$ cat config.mk
export PLATFORM = asap7
export DESIGN_NAME = event_tx_queue_flat
export DESIGN_NICKNAME = d
export VERILOG_FILES = /design/src/rtl/event_tx_queue_pkg.sv /design/src/rtl/event_tx_queue_if.sv /design/src/rtl/event_tx_queue_sync_fifo.sv /design/src/rtl/event_tx_queue.sv /design/src/flat_wrapper.sv
export SDC_FILE = /design/constraint.sdc
export NUM_CORES = 1
export LEC_CHECK = 0
export BUFFER_PORTS_ARGS = -buffer_cell BUFx2_ASAP7_75t_R
export CAP_MARGIN = 40
export CORE_UTILIZATION = 30
export CORNER = BC
export DETAILED_ROUTE_END_ITERATION = 6
export SYNTH_ARGS = -nofsm -noshare
export SYNTH_HDL_FRONTEND = slang
export SYNTH_SLANG_ARGS = --single-unit
$ cat constraint.sdc
# times in ps, capacitances in fF
create_clock -name clk -period 270 [get_ports clk]
set_input_delay 54 -clock clk [delete_from_list [all_inputs] [get_ports clk]]
set_output_delay 54 -clock clk [all_outputs]
set_load 10 [all_outputs]
$ cat src/rtl/event_tx_queue_pkg.sv
// Shared types and word packers for the event transmit queue.
// Event words carry the motif in [63:60]; markers carry tag F in [59:56] and the frame index.
package event_tx_queue_pkg;

  localparam logic [3:0] MARKER_TAG = 4'hF;
  localparam int         EVT_W      = 64;

  typedef enum logic [1:0] {
    ST_IDLE,
    ST_START,
    ST_WAIT
  } drain_state_t;

  // Masking keeps the low 56 delta bits; the motif replaces the top byte.
  function automatic logic [EVT_W-1:0] pack_event(input logic [3:0]  motif,
                                                  input logic [63:0] delta);
    return {motif, 4'h0, 56'h0} | (delta & 64'h00FF_FFFF_FFFF_FFFF);
  endfunction

  function automatic logic [EVT_W-1:0] pack_marker(input logic [15:0] idx);
    return {4'h0, MARKER_TAG, 40'h0, idx};
  endfunction

endpackage

$ cat src/rtl/event_tx_queue_if.sv
// Event input and uart_tx_64 start/busy/done handshake, grouped for the queue.
// The slave side is the queue; the master side is classifier plus UART.
interface event_tx_queue_if;

  logic        ev_valid;
  logic [3:0]  ev_motif;
  logic [63:0] ev_delta;
  logic        frame_sync;
  logic [63:0] tx_data;
  logic        tx_start;
  logic        tx_busy;
  logic        tx_done;

  modport master (
    output ev_valid, ev_motif, ev_delta, frame_sync, tx_busy, tx_done,
    input  tx_data, tx_start
  );

  modport slave (
    input  ev_valid, ev_motif, ev_delta, frame_sync, tx_busy, tx_done,
    output tx_data, tx_start
  );

endinterface

$ cat src/rtl/event_tx_queue_sync_fifo.sv
// Synchronous FIFO with AW+1 bit wrapping pointers; head is read combinationally.
// A push while full is accepted only if a pop happens in the same cycle.
module event_tx_queue_sync_fifo #(
  parameter int WIDTH = 64,
  parameter int DEPTH = 16,
  parameter int AW    = 4
) (
  input  logic             clk,
  input  logic             rst,
  input  logic             push,
  input  logic [WIDTH-1:0] push_dat,
  input  logic             pop,
  output logic [WIDTH-1:0] head_dat,
  output logic             full,
  output logic             empty,
  output logic [AW:0]      count
);

  localparam logic [AW:0] ONE = 1;

  logic [WIDTH-1:0] mem [DEPTH];
  logic [AW:0]      wr_ptr;
  logic [AW:0]      rd_ptr;
  logic             push_ok;
  logic             pop_ok;

  assign empty    = (wr_ptr == rd_ptr);
  assign full     = (wr_ptr[AW] != rd_ptr[AW]) && (wr_ptr[AW-1:0] == rd_ptr[AW-1:0]);
  assign pop_ok   = pop && !empty;
  assign push_ok  = push && (!full || pop_ok);
  assign head_dat = mem[rd_ptr[AW-1:0]];

  always_ff @(posedge clk) begin
    if (rst) begin
      wr_ptr <= '0;
      rd_ptr <= '0;
      count  <= '0;
    end else begin
      if (push_ok) wr_ptr <= wr_ptr + ONE;
      if (pop_ok)  rd_ptr <= rd_ptr + ONE;
      case ({push_ok, pop_ok})
        2'b10:   count <= count + ONE;
        2'b01:   count <= count - ONE;
        default: count <= count;
      endcase
    end
  end

  // Storage needs no reset: the pointers define what is valid.
  always_ff @(posedge clk) begin
    if (push_ok) mem[wr_ptr[AW-1:0]] <= push_dat;
  end

endmodule

$ cat src/rtl/event_tx_queue.sv
// Queues packed events and frame markers, draining one word per UART start/done cycle.
// Event accepted into an idle empty queue gives tx_start two cycles later; events arriving while full are dropped and counted.
module event_tx_queue
  import event_tx_queue_pkg::*;
#(
  parameter int DEPTH  = 16,
  parameter int AW     = 4,
  parameter int DROP_W = 16
) (
  input  logic              clk,
  input  logic              rst,
  event_tx_queue_if.slave   bus,
  output logic [AW:0]       fifo_count,
  output logic              overflow,
  output logic [DROP_W-1:0] drop_count
);

  localparam logic [DROP_W-1:0] DROP_ONE = 1;

  drain_state_t     state;
  logic [15:0]      frame_idx;
  logic             marker_pend;
  logic [EVT_W-1:0] tx_data_q;
  logic             tx_start_q;

  logic             fifo_full;
  logic             fifo_empty;
  logic             fifo_pop;
  logic             fifo_push;
  logic             marker_wr;
  logic             ev_drop;
  logic [EVT_W-1:0] push_dat;
  logic [EVT_W-1:0] head_dat;

  // Events own the write port; a pending marker takes the first idle cycle with room.
  assign fifo_pop  = (state == ST_IDLE) && !fifo_empty && !bus.tx_busy;
  assign marker_wr = marker_pend && !bus.ev_valid && (!fifo_full || fifo_pop);
  assign fifo_push = bus.ev_valid || marker_wr;
  assign push_dat  = bus.ev_valid ? pack_event(bus.ev_motif, bus.ev_delta)
                                  : pack_marker(frame_idx);
  assign ev_drop   = bus.ev_valid && fifo_full && !fifo_pop;

  assign bus.tx_data  = tx_data_q;
  assign bus.tx_start = tx_start_q;

  event_tx_queue_sync_fifo #(
    .WIDTH (EVT_W),
    .DEPTH (DEPTH),
    .AW    (AW)
  ) u_fifo (
    .clk      (clk),
    .rst      (rst),
    .push     (fifo_push),
    .push_dat (push_dat),
    .pop      (fifo_pop),
    .head_dat (head_dat),
    .full     (fifo_full),
    .empty    (fifo_empty),
    .count    (fifo_count)
  );

  always_ff @(posedge clk) begin
    if (rst) begin
      frame_idx   <= '0;
      marker_pend <= 1'b0;
      overflow    <= 1'b0;
      drop_count  <= '0;
    end else begin
      // A new frame re-arms the marker even if the old one is written this cycle.
      if (bus.frame_sync) begin
        frame_idx   <= frame_idx + 16'd1;
        marker_pend <= 1'b1;
      end else if (marker_wr) begin
        marker_pend <= 1'b0;
      end
      if (ev_drop) begin
        overflow <= 1'b1;
        if (drop_count != '1) drop_count <= drop_count + DROP_ONE;
      end
    end
  end

  always_ff @(posedge clk) begin
    if (rst) begin
      state      <= ST_IDLE;
      tx_data_q  <= '0;
      tx_start_q <= 1'b0;
    end else begin
      case (state)
        ST_IDLE: begin
          tx_start_q <= 1'b0;
          if (fifo_pop) begin
            tx_data_q  <= head_dat;
            tx_start_q <= 1'b1;
            state      <= ST_START;
          end
        end
        ST_START: begin
          tx_start_q <= 1'b0;
          state      <= ST_WAIT;
        end
        ST_WAIT: begin
          tx_start_q <= 1'b0;
          if (bus.tx_done) state <= ST_IDLE;
        end
        default: begin
          tx_start_q <= 1'b0;
          state      <= ST_IDLE;
        end
      endcase
    end
  end

endmodule

$ cat src/flat_wrapper.sv
// flat-port wrapper written by rule: the top's interface ports become plain ports
module event_tx_queue_flat import event_tx_queue_pkg::*;
#(
  parameter int DEPTH  = 16,
  parameter int AW     = 4,
  parameter int DROP_W = 16
)
  (clk, rst, fifo_count, overflow, drop_count, bus_ev_valid, bus_ev_motif, bus_ev_delta, bus_frame_sync, bus_tx_busy, bus_tx_done, bus_tx_data, bus_tx_start);
  event_tx_queue_if bus_i ();
  input  logic clk;
  input  logic rst;
  output logic [AW:0] fifo_count;
  output logic overflow;
  output logic [DROP_W-1:0] drop_count;
  input wire logic [$bits(bus_i.ev_valid)-1:0] bus_ev_valid;
  input wire logic [$bits(bus_i.ev_motif)-1:0] bus_ev_motif;
  input wire logic [$bits(bus_i.ev_delta)-1:0] bus_ev_delta;
  input wire logic [$bits(bus_i.frame_sync)-1:0] bus_frame_sync;
  input wire logic [$bits(bus_i.tx_busy)-1:0] bus_tx_busy;
  input wire logic [$bits(bus_i.tx_done)-1:0] bus_tx_done;
  output wire logic [$bits(bus_i.tx_data)-1:0] bus_tx_data;
  output wire logic [$bits(bus_i.tx_start)-1:0] bus_tx_start;
  assign bus_i.ev_valid = bus_ev_valid;
  assign bus_i.ev_motif = bus_ev_motif;
  assign bus_i.ev_delta = bus_ev_delta;
  assign bus_i.frame_sync = bus_frame_sync;
  assign bus_i.tx_busy = bus_tx_busy;
  assign bus_i.tx_done = bus_tx_done;
  assign bus_tx_data = bus_i.tx_data;
  assign bus_tx_start = bus_i.tx_start;
  event_tx_queue #(.DEPTH(DEPTH), .AW(AW), .DROP_W(DROP_W)) u_core (.clk(clk), .rst(rst), .bus(bus_i), .fifo_count(fifo_count), .overflow(overflow), .drop_count(drop_count));
endmodule
## Yosys cells after proc, flatten, opt, wreduce, memory -nomap -nowiden

Memories as Yosys holds them, arrays and structs flattened. A register that Yosys moved wholly into a read port is not among the register bits.
Cells that the tools add are included.

- Bits in latches: 0
- Memories: 1
- Input port bits: 74
- Register bits: 52
- RAM bits: 1024
- ROM bits: 0
- Output and inout port bits: 87
- Word-level logic and storage cells: 62

Memory list:

| name | words | bits a word | rd ports | clocked after memory_dff | wr ports | line | text |
|---|---|---|---|---|---|---|---|
| u_core.u_fifo.mem | 16 | 64 | 1 | 1 | 1 | event_tx_queue_sync_fifo.sv:21 | `logic [WIDTH-1:0] mem [DEPTH];` |

- Multiplexer cells: 10
- $add $sub $neg: 6
- Order comparisons: 0
- Div/mod/pow operators: 0
- Shifts and indexed selects: 0
- Reduce and logical (&&, ||, !) cells: 24
- Multiply operators: 0
- Bitwise operators: 2
- Eq/ne operators: 10

Operator list:

| kind | number |
|---|---|
| $mux W64 | 1 |
| $or A64 B56 Y64 | 1 |
| $add A16 B1 Y16 const B | 2 |
| $ne A16 B16 Y1 const B | 1 |
| $add A5 B1 Y5 const B | 3 |
| $pmux W5 S2 | 1 |
| $logic_and A1 B1 Y1 | 9 |
| $pmux W2 S3 | 1 |
| $reduce_and A2 Y1 | 3 |
| $eq A5 B5 Y1 | 1 |
| $logic_not A1 Y1 | 5 |
| $mux W1 | 5 |
| $sub A5 B1 Y5 const B | 1 |
| $eq A2 B1 Y1 const B | 2 |
| $eq A2 B2 Y1 const B | 2 |
| $eq A4 B4 Y1 | 1 |
| $mux W2 | 2 |
| $reduce_bool A2 Y1 | 2 |
| $logic_or A1 B1 Y1 | 3 |
| $logic_not A2 Y1 | 1 |
| $ne A2 B1 Y1 const B | 1 |
| $ne A2 B2 Y1 const B | 1 |
| $reduce_or A2 Y1 | 1 |
| $ne A1 B1 Y1 | 1 |
| $not A1 Y1 | 1 |

## Longest topological paths before layout

Gate-level depths: netlist (run 1).

- Word-level depth: 10
- Gate-level depth with buffers: 11
- Mapped depth without buffers: 10

## Modules after synthesis

Synthesis (run 1) repeated with hierarchy kept, for this count alone.

- Cell total of the unflattened synthesis: 6262
- Area, all modules: 786.591 um2

By module, submodules not included:

| module | area each (um2) | sequential area each (um2) | cells an instance | instances |
|---|---|---|---|---|
| event_tx_queue_sync_fifo | 716.636 | 304.139 | 5699 | 1 |
| event_tx_queue | 69.955 | 29.452 | 563 | 1 |

## Least setup slack after synthesis (run 1)

OpenSTA, ideal clock, no wires.

- Path kind: register -> register
- Start: register u_core.u_fifo.rd_ptr[3]
- End: register u_core.u_fifo.count[3]
- Period minus slack after synthesis: 281.2 ps
- Data required time: 262.0 ps
- Path slack: -11.2 ps
- Library setup time: 8.0 ps
- Arrival time: 273.2 ps
- Stages on the path, launching flop included: 12
- Cells stage by stage: DFFHQNx1 -> BUFx2 -> XNOR2x2 -> AND5x1 -> OR3x1 -> INVx1 -> FAx1 -> INVx1 -> FAx1 -> NOR2x1 -> AO22x1 -> AO21x1

- Longest elaborated chain between the ends: 10
- Elaborated cells on any way between the ends: 17
- Those cells by class: eq/ne (4); mux (1); reduce/logical (12)

RTL lines:

| what | line | text |
|---|---|---|
| from (decl) | event_tx_queue_sync_fifo.sv:23 | `logic [AW:0] rd_ptr;` |
| from (signal assigned) | event_tx_queue_sync_fifo.sv:40 | `if (pop_ok) rd_ptr <= rd_ptr + ONE;` |
| $eq A5 B5 Y1 | event_tx_queue_sync_fifo.sv:27 | `assign empty = (wr_ptr == rd_ptr);` |
| $logic_not A1 Y1 | event_tx_queue_sync_fifo.sv:29, event_tx_queue.sv:36 |  |
| $logic_and A1 B1 Y1 (2 in series) | event_tx_queue.sv:36 | `assign fifo_pop = (state == ST_IDLE) && !fifo_empty && !bus.tx_busy;` |
| $logic_or A1 B1 Y1 | event_tx_queue.sv:37 | `assign marker_wr = marker_pend && !bus.ev_valid && (!fifo_full \|\| fifo_pop);` |
| $logic_and A1 B1 Y1 | event_tx_queue.sv:37 |  |
| $logic_or A1 B1 Y1 | event_tx_queue.sv:38 | `assign fifo_push = bus.ev_valid \|\| marker_wr;` |
| $logic_and A1 B1 Y1 | event_tx_queue_sync_fifo.sv:30 | `assign push_ok = push && (!full \|\| pop_ok);` |
| $eq A2 B1 Y1 / $eq A2 B2 Y1 (equally long branches) | event_tx_queue_sync_fifo.sv:41 | `case ({push_ok, pop_ok})` |
| $pmux W5 S2 / $reduce_bool A2 Y1 (equally long branches) | - |  |
| to (signal assigned) | event_tx_queue_sync_fifo.sv:42 | `2'b10: count <= count + ONE;` |
| to (signal assigned) | event_tx_queue_sync_fifo.sv:43 | `2'b01: count <= count - ONE;` |
| to (signal assigned) | event_tx_queue_sync_fifo.sv:44 | `default: count <= count;` |
| to (decl) | event_tx_queue_sync_fifo.sv:16 | `output logic [AW:0] count` |

Several ways; a longest one is shown, not always the timed one.
A chain may end at the register's enable or synchronous reset.

## Worst setup path in the final report (run 1)

- Start: register u_core.u_fifo.rd_ptr[2]
- End: register u_core.tx_data_q[26] (netlist: u_core.bus.tx_data[26]) (read register of u_core.u_fifo.mem)

- Longest elaborated chain between the ends: 5

RTL lines:

| what | line | text |
|---|---|---|
| $eq A5 B5 Y1 | event_tx_queue_sync_fifo.sv:27 |  |
| $logic_not A1 Y1 | event_tx_queue.sv:36 |  |
| $logic_and A1 B1 Y1 (2 in series) | event_tx_queue.sv:36 |  |
| $reduce_and A2 Y1 (no line) | - |  |
| to (decl) | event_tx_queue.sv:23 | `logic [EVT_W-1:0] tx_data_q;` |

Several ways; a longest one is shown, not always the timed one.

==> impl_metrics.tcl, run 1 <==
set metrics [dict create \
    fill_cells 10700 \
    hp-class "input pin to register" \
    leakage_nw 548 \
    synthCells 5772 \
    yosysUniqueCellTypes 34 \
    r2r-end "u_core.bus.tx_data[26]$_SDFFE_PP0P_" \
    worst_pin_slew_ps 277 \
    ys.flop_type "DFFHQNx1" \
    drv_slew 0 \
    most-common-layout-cells "1084 x DFFHQNx1, 1001 x NAND2x1, 708 x OA21x2" \
    m4WireLength_um 1890 \
    syn2layout_area_growth_pct 8.34 \
    h-tree-depth 2 \
    ys_top_cells_by_area "DFFHQNx1 43%, NAND2x1 12%, OA21x2 9.8%, OA211x2 6.1%, AO21x1 5.6%" \
    place_area_um2 759 \
    post-place-ws_ps -24.4 \
    fmax_mhz 3000 \
    r2r_cells 7 \
    reg2reg_from "u_core.u_fifo.rd_ptr[2]$_SDFFE_PP0P_" \
    place.gp.congestion 0.557 \
    cts_num_sinks 1089 \
    path_clk_slew_ps 20 \
    cp-end-kind "register" \
    initial_utilization 0.301 \
    grt_usage 0.0842 \
    crit_path_end "u_core.bus.tx_data[26]$_SDFFE_PP0P_" \
    syn_nets 5848 \
    core.rowCount 183 \
    powerDensity_mw_per_mm2 26300 \
    synth_seq_cells 1089 \
    finalCriticalPeriod_ps 334 \
    synth_top_area_share 0.430 \
    io-pin-count 161 \
    hold_viol_final 0 \
    dp_hpwl_um 12300 \
    ant_nets 0 \
    yosys.area.top_type "DFFHQNx1" \
    fp.dieW_um 51.6 \
    hold-worst-slack_ps 14.1 \
    vias_per_cell 8.31 \
    final.setup.worst_slack_ps -63.9 \
    clock_latency_ps 80 \
    period_share 1.24 \
    root_buffer "BUFx16f" \
    yosysWarnings 1 \
    setup_violations 76 \
    cts_tree "built" \
    max_cap_viol_count 0 \
    diodes 0 \
    holdCritStartpoint "bus_ev_delta[49]" \
    path_class "register to register" \
    drive_gt1_frac 0.375 \
    violations "setup timing" \
    finalWirelength_um 19500 \
    required_ps 340 \
    via_count 52400 \
    path_max_fanout 55 \
    wl_m2_um 8120 \
    mostFrequentLayoutCell "DFFHQNx1" \
    fin_util 0.326 \
    yosysSeqAreaShare 0.430 \
    async_reset_ff_frac 0 \
    cts_buffer_depth 3 \
    crit_start "u_core.u_fifo.rd_ptr[2]$_SDFFE_PP0P_" \
    avgRoutedWirePerCell_um 3.09 \
    grt_overflow_total 0 \
    rrSetupSlack_ps -64 \
    syn_avg_cell_area_um2 0.128 \
    grt_max_degree 64 \
    run_status "finished with violations" \
    p_total_mw 21.0 \
    fin_area_um2 800 \
    die_area_mm2 0.00266 \
    die_h_um 51.6 \
    grt_pass1_vias 44700 \
    drc 0 \
    critPathArrivalTime_ps 404 \
    finalClockSkew_ps 10.8 \
    core_area_mm2 0.00245 \
    syn_area_um2 738 \
    slew_headroom 0.134 \
    grt_pass1_wl_um 27800 \
    portBuffers 152 \
    cp-start-kind "register" \
    nNetsFinal 5875 \
    first_pass_iters 7 \
    drtIter0Drc 1090 \
    peakVddDrop_mv 9.48 \
    fin_cells 6305 \
    tns_ps -3296 \
    cts_buffers 57 \
    dp.cells 6146 \
    m3_wirelength_um 9190 \
]
routing by layer:
layer,track usage,up-vias,share of wire
M1,-,19300,-
M6,0,0,0
M2,0.214,29900,0.42
M7,0,-,0
M4,0.0176,216,0.097
M3,0.168,2934,0.47
M5,0.0104,0,0.014
state kept, by name (all words and copies together), names as in the netlist:
name and count:
u_core.state 2, u_core.u_fifo.wr_ptr 5, u_core.bus.tx_data 61, u_core.frame_idx 16, u_core.drop_count 16, u_core.u_fifo.count 5, u_core.u_fifo.rd_ptr 5, u_core.u_fifo.mem 976
u_core.marker_pend 1, u_core.bus.tx_start 1, u_core.overflow 1
critical path, cell delays in order, from the launching register on:
cell	delay, ps
DFFHQNx2	45
BUFx3	18
BUFx6f	19
INVx4	19
BUFx24	31
OR3x1	35
AO32x1	28
OA211x2	25
logic make-up (layout without fill, tap and decap cells):
kind of cell | Yosys count | in the layout | share of synthesized area
buf+inv | 991 | 1066 | 0.0804
compound gates | 1772 | 1772 | 0.259
xor+xnor | 16 | 16 | 0.00348
fa+ha+maj | 2 | 2 | 0.000553
simple gates | 1902 | 1902 | 0.226
flops | 1089 | 1089 | 0.430
what timing repair did:
action,in CTS,in global routing
hold buffers,11,0
gates cloned,0,3
pin swaps,6,31
gates resized for setup,5,65
setup buffers,5,34
hold endpoints to repair,38,0
setup endpoints to repair,62,174
report_power, final:
part / total (mW) / leakage [nW] / switching, mW / internal [mW]
combinational: 6.61 / 345 / 3.18 / 3.43
sequential: 8.64 / 171 / 0.758 / 7.88
clock: 5.75 / 33.0 / 2.26 / 3.49
synthesized netlist by cell type (46+ instances only):
cell type,number
DFFHQNx1,1089
NAND2x1,1010
OA21x2,708
BUFx2,517
AO21x1,472
INVx1,454
OA211x2,384
AND2x2,326
OR3x1,272
NOR2x1,109
AND3x1,83
OR2x2,67
AO32x1,56
AOI221x1,46
area by class of cell:
class / count / area, um^2 / share of cell area
Timing Repair Buffer: 505 / 52.9 / 0.0662
Clock inverter: 14 / 1.63 / 0.00204
Inverter: 454 / 20.0 / 0.0251
Multi-Input combinational cell: 3692 / 363 / 0.453
Clock buffer: 93 / 31.4 / 0.0393
Sequential cell: 1089 / 318 / 0.397
Tap cell: 458 / 13.4 / 0.0167
worst min-delay path by stage:
stage,end,slack [ps],cells past startpoint
floorplan,u_core.drop_count[4]$_SDFFE_PP0P_,37,1
global placement,u_core.drop_count[4]$_SDFFE_PP0P_,39,1
detailed placement,u_core.drop_count[11]$_SDFFE_PP0P_,40,1
CTS,u_core.u_fifo.mem[2][50]$_DFFE_PP_,0.4,3
global route,u_core.u_fifo.mem[2][50]$_DFFE_PP_,11,3
finish,u_core.u_fifo.mem[2][49]$_DFFE_PP_,14,3
Note: power is estimated with default switching activity, not from simulation.
==> inputs of run 2 (changes only) <==
- CTS_CLUSTER_SIZE: not set -> 12
- PLACE_DENSITY_LB_ADDON: not set -> 0.15
==> run 2 against run 1 <==
Against the previous run:
- the flow still finishes with violations (setup timing)
- sequential share of layout area down 0.91 points
- fmax up 22%
- global-route usage up 0.65 points
- clock skew up 0.97 ps
- largest cell class unchanged
- combinational power about the same
- critical path type unchanged
- clock power increased by 30%
- cell count grew 1.1%
- core utilization is 0.76 points higher
- first-iteration DRC count shrank 9.4%
==> impl_metrics.tcl, run 2 (synthesized netlist as in run 1, its figures left out) <==
set metrics [dict create \
    hp-class "input pin to register" \
    via_count 52200 \
    cts_num_sinks 1089 \
    diodes 0 \
    io-pin-count 161 \
    rrSetupSlack_ps -3 \
    leakage_nw 573 \
    cpMaxStageDelayCell "DFFHQNx3" \
    drv_slew 0 \
    drive_gt1_frac 0.382 \
    die_h_um 51.6 \
    fill_cells 11300 \
    peakVddDrop_mv 8.64 \
    max_cap_viol_count 0 \
    grt_usage 0.0907 \
    final.setup.worst_slack_ps -3.02 \
    crit_buf_inv 4 \
    grt_overflow_total 0 \
    grt_pass1_vias 44900 \
    reg2reg_from "u_core.u_fifo.rd_ptr[1]$_SDFFE_PP0P_" \
    fin_area_um2 818 \
    rsz0062_at_grt "yes" \
    crit_family "compound AO/OA/AOI/OAI gates" \
    ant_nets 0 \
    path_max_fanout 42 \
    hold-worst-slack_ps 16.0 \
    core_area_mm2 0.00245 \
    critPathArrivalTime_ps 347 \
    post-place-ws_ps -7.89 \
    syn2layout_area_growth_pct 10.9 \
    fin_cells 6372 \
    hold_viol_final 0 \
    dp.cells 6183 \
    place_area_um2 763 \
    cts_tree "built" \
    p_total_mw 22.8 \
    holdPathEnd "u_core.u_fifo.mem[14][17]$_DFFE_PP_" \
    critical_path.cell_chain "BUFx6f > BUFx3 > INVx3 > BUFx10 > OA211x2 > OR3x1 > AO32x1 > OA211x2" \
    period_share 1.01 \
    cts_buffer_depth 3 \
    portBuffers 152 \
    nNetsFinal 5967 \
    powerDensity_mw_per_mm2 27900 \
    fin_util 0.334 \
    drc 0 \
    finalWirelength_um 20900 \
    min_delay_path_depth 3 \
    grt_pass1_wl_um 29300 \
    clock_latency_ps 84 \
    cts_buffers 100 \
    fmax_mhz 3660 \
    finalCriticalPeriod_ps 273 \
    path_class "register to register" \
    core.rowCount 183 \
    worst_pin_slew_ps 156 \
    cp-end-kind "register" \
    violations "setup timing" \
    holdCritStartpoint "bus_ev_delta[17]" \
    die_area_mm2 0.00266 \
    avgRoutedWirePerCell_um 3.28 \
    slew_headroom 0.514 \
    required_ps 344 \
    path_clk_slew_ps 12 \
    critPathMaxStageDelay_ps 52 \
    h-tree-depth 3 \
    root_buffer "BUFx16f" \
    r2r_cells 8 \
    dp_hpwl_um 13100 \
    cp-start-kind "register" \
    first_pass_iters 4 \
    most-common-layout-cells "1084 x DFFHQNx1, 1003 x NAND2x1, 708 x OA21x2" \
    drtIter0Drc 988 \
    r2r-end "u_core.bus.tx_data[12]$_SDFFE_PP0P_" \
    mostFrequentLayoutCell "DFFHQNx1" \
    setup_violations 9 \
    fp.dieW_um 51.6 \
    tns_ps -12.2 \
    initial_utilization 0.301 \
    finalClockSkew_ps 11.8 \
    cp_common_cell "OA211x2" \
    largest_register_ffs 976 \
    place.gp.congestion 0.545 \
    grt_max_degree 59 \
    vias_per_cell 8.19 \
    run_status "finished with violations" \
]
-- run 2: layer usage --
metal,wire (um),global-route usage,vias up,share of wire
M1,-,-,19500,-
M2,9610,0.235,30200,0.46
M3,9640,0.177,2199,0.46
M4,1310,0.0173,261,0.063
M5,347,0.0122,0,0.017
M6,0,0,0,0
M7,0,0,-,0
-- run 2: cell type report --
class,count,area [um^2],share of cell area
multi-input cells,3692,363,0.443
flip-flops and latches,1089,318,0.388
repair buffers,554,58.9,0.0720
clock buffers,120,44.7,0.0546
inverters,454,20.1,0.0245
well taps,458,13.4,0.0163
clock inverters,5,1.02,0.00125
-- run 2: timing repair --
action | CTS | global route
pin swaps | 11 | 63
resized for setup | 3 | 80
endpoints found under the setup margin | 13 | 231
hold endpoints to repair | 154 | 0
setup buffers | 3 | 20
gates cloned | 0 | 4
hold buffers | 37 | 0
-- run 2: worst register-to-register path, stage by stage, from the launching register on --
cell and delay, ps:
DFFHQNx3 52, BUFx6f 16, BUFx3 13, INVx3 15, BUFx10 36, OA211x2 58
OR3x1 21, AO32x1 27, OA211x2 24
-- run 2: power breakdown --
| group | internal (mW) | switching, mW |
|---|---|---|
| combinational | 3.45 | 3.19 |
| clock | 4.99 | 2.51 |
| sequential | 7.91 | 0.748 |
-- run 2: worst max path at each step --
stage                                                    start                                   to  slack [ps]  depth (start not counted)
after global placement    u_core.u_fifo.rd_ptr[1]$_SDFFE_PP0P_   u_core.bus.tx_data[6]$_SDFFE_PP0P_          -8                          8
after detailed placement  u_core.u_fifo.rd_ptr[1]$_SDFFE_PP0P_   u_core.bus.tx_data[6]$_SDFFE_PP0P_          -8                          8
after CTS                 u_core.u_fifo.rd_ptr[0]$_SDFFE_PP0P_   u_core.u_fifo.mem[7][46]$_DFFE_PP_           2                          8
after floorplan           u_core.u_fifo.rd_ptr[3]$_SDFFE_PP0P_  u_core.u_fifo.count[3]$_SDFFE_PP0P_           2                         11
after global routing      u_core.u_fifo.wr_ptr[3]$_SDFFE_PP0P_  u_core.u_fifo.mem[13][42]$_DFFE_PP_          -4                          9
final                     u_core.u_fifo.rd_ptr[1]$_SDFFE_PP0P_  u_core.bus.tx_data[12]$_SDFFE_PP0P_          -3                          8
==> inputs of run 3 (changes only) <==
- CORE_UTILIZATION: 30 -> 29
- SKIP_LAST_GASP: not set -> 1
==> run 3 against run 2 <==
Against the previous run:
- the run still ends with setup timing unresolved
- clock power up 1%
- fmax shrank 1.6%
- routed wire length up 2.6%
- setup slack worse by 4.4 ps
- register-to-register slack worse by 4 ps
- core utilization decreased by 0.93 points
- via count is 0.71% higher
- largest cell class unchanged
- first-iteration DRC count down 5.5%
- hold slack better by 4.1 ps
- global-route usage decreased by 0.12 points
- die area up 3.3%
==> impl_metrics.tcl, run 3 (synthesized netlist as in run 1, its figures left out) <==
set metrics [dict create \
    run_status "finished with violations" \
    violations "setup timing" \
    core.rowCount 186 \
    initial_utilization 0.292 \
    cts_tree "built" \
    core_area_mm2 0.00253 \
    mostFrequentLayoutCell "DFFHQNx1" \
    hold_viol_final 0 \
    grt_usage 0.0895 \
    io-pin-count 161 \
    fp.dieW_um 52.4 \
    die_area_mm2 0.00275 \
    most-common-layout-cells "1084 x DFFHQNx1, 1004 x NAND2x1, 708 x OA21x2" \
    cp_common_cell "BUFx6f" \
    max_cap_viol_count 0 \
    critPathArrivalTime_ps 345 \
    nNetsFinal 5982 \
    final.setup.worst_slack_ps -7.45 \
    first_pass_iters 4 \
    drive_gt1_frac 0.382 \
    ant_nets 0 \
    cts_buffer_depth 3 \
    grt_max_degree 69 \
    cp-end-kind "register" \
    drv_slew 0 \
    clock_latency_ps 83 \
    root_buffer "BUFx16f" \
    cpMaxStageDelayCell "DFFHQNx3" \
    cp-start-kind "register" \
    path_clk_slew_ps 10 \
    dp_hpwl_um 13700 \
    post-place-ws_ps -6.30 \
    wl_m2_um 9920 \
    largest_register_ffs 976 \
    slew_headroom 0.371 \
    die_h_um 52.4 \
    leakage_nw 572 \
    top_layer "M5" \
    multi_input_area_um2 362 \
    regArea_um2 318 \
    worst_pin_slew_ps 201 \
    period_share 1.03 \
    powerDensity_mw_per_mm2 27900 \
    required_ps 337 \
    path_max_fanout 25 \
    path_class "register to register" \
    drc 0 \
    m3_wirelength_um 9960 \
    peakVddDrop_mv 9.93 \
    finalClockSkew_ps 11.2 \
    grt_pass1_vias 44600 \
    avgRoutedWirePerCell_um 3.31 \
    place.gp.congestion 0.555 \
    grt_overflow_total 0 \
    finalCriticalPeriod_ps 277 \
    grt_pass1_wl_um 29900 \
    syn2layout_area_growth_pct 11.3 \
    portBuffers 152 \
    h-tree-depth 3 \
    vias_per_cell 8.11 \
    fill_cells 11700 \
    cts_buffers 100 \
    place_area_um2 766 \
    fin_area_um2 822 \
    via_count 52600 \
    diodes 0 \
    cts_num_sinks 1089 \
    setup_violations 28 \
    m4WireLength_um 1220 \
    critPathMaxStageDelay_ps 51 \
    fin_util 0.325 \
    finalWirelength_um 21500 \
    fmax_mhz 3600 \
    hp-class "input pin to register" \
    rsz0062_at_grt "yes" \
    critical_path.cell_chain "BUFx6f > BUFx6f > BUFx4f > AND2x2 > AO21x1 > AOI221x1 > AO32x1 > OA211x2" \
    drtIter0Drc 934 \
]
==> run 3: changes by cell type in the layout (fill, tap and decap cells not counted), moves of 2 or more <==
cell     delta
BUFx12f     +2
BUFx2      -10
BUFx3      +20
BUFx4       +2
BUFx4f      +7
BUFx6f     -13
INVx8       -4
==> run 3: layer usage <==
| layer | GRT usage | vias up |
|---|---|---|
| M5 | 0.0124 | 0 |
| M1 | - | 19500 |
| M7 | 0 | - |
| M2 | 0.233 | 30600 |
| M6 | 0 | 0 |
| M4 | 0.0138 | 259 |
| M3 | 0.176 | 2173 |
==> run 3: area by class of cell <==
| type | instances | share of cell area |
|---|---|---|
| Timing Repair Buffer | 569 | 0.0720 |
| Tap cell | 560 | 0.0199 |
| Clock buffer | 113 | 0.0551 |
| Clock inverter | 3 | 0.00117 |
| Multi-Input combinational cell | 3692 | 0.441 |
| Sequential cell | 1089 | 0.387 |
| Inverter | 454 | 0.0243 |
==> run 3: final timing paths <==
| check | startpoint | endpoint | slack [ps] | depth (start not counted) |
|---|---|---|---|---|
| setup reg to reg | u_core.u_fifo.rd_ptr[0]$_SDFFE_PP0P_ | u_core.bus.tx_data[42]$_SDFFE_PP0P_ | -7 | 8 |
| setup / recovery | u_core.u_fifo.rd_ptr[0]$_SDFFE_PP0P_ | u_core.bus.tx_data[42]$_SDFFE_PP0P_ | -7 | 8 |
| hold reg to reg | u_core.drop_count[4]$_SDFFE_PP0P_ | u_core.drop_count[4]$_SDFFE_PP0P_ | 40 | 1 |
| hold / removal | bus_ev_motif[2] | u_core.u_fifo.mem[8][62]$_DFFE_PP_ | 20 | 3 |
==> run 3: worst max-delay path, delay by kind of cell, from the launching register on <==
family	cells	cell delay [ps]
simple gates	1	22
buf+inv	3	77
flops	1	51
compound gates	4	72
==> run 3: what timing repair did <==
action / in CTS / in global routing
setup buffers: 1 / 16
pin swaps: 9 / 26
hold endpoints to repair: 162 / 0
endpoints found under the setup margin: 44 / 335
cloned: 0 / 11
resized for setup: 13 / 72
hold buffers: 36 / 0
==> run 3: power breakdown <==
part           leakage (nW)  internal (mW)  switching [mW]
combinational           354           3.45            3.22
clock                  47.5           5.08            2.50
sequential              171           7.91           0.744
total                   572           16.4            6.46
==> run 3: stage by stage <==
step	TNS (ps)	std cells	hold slack [ps]	total power [mW]
floorplan	0	5772	37.3	14.4
global placement	-18.0	6300	39.9	15.3
detailed placement	-59.1	6300	40.4	15.3
CTS	-14.9	6453	0.737	22.9
global route	-323	6480	13.4	23.5
finish	-72.4	6480	20.1	22.9
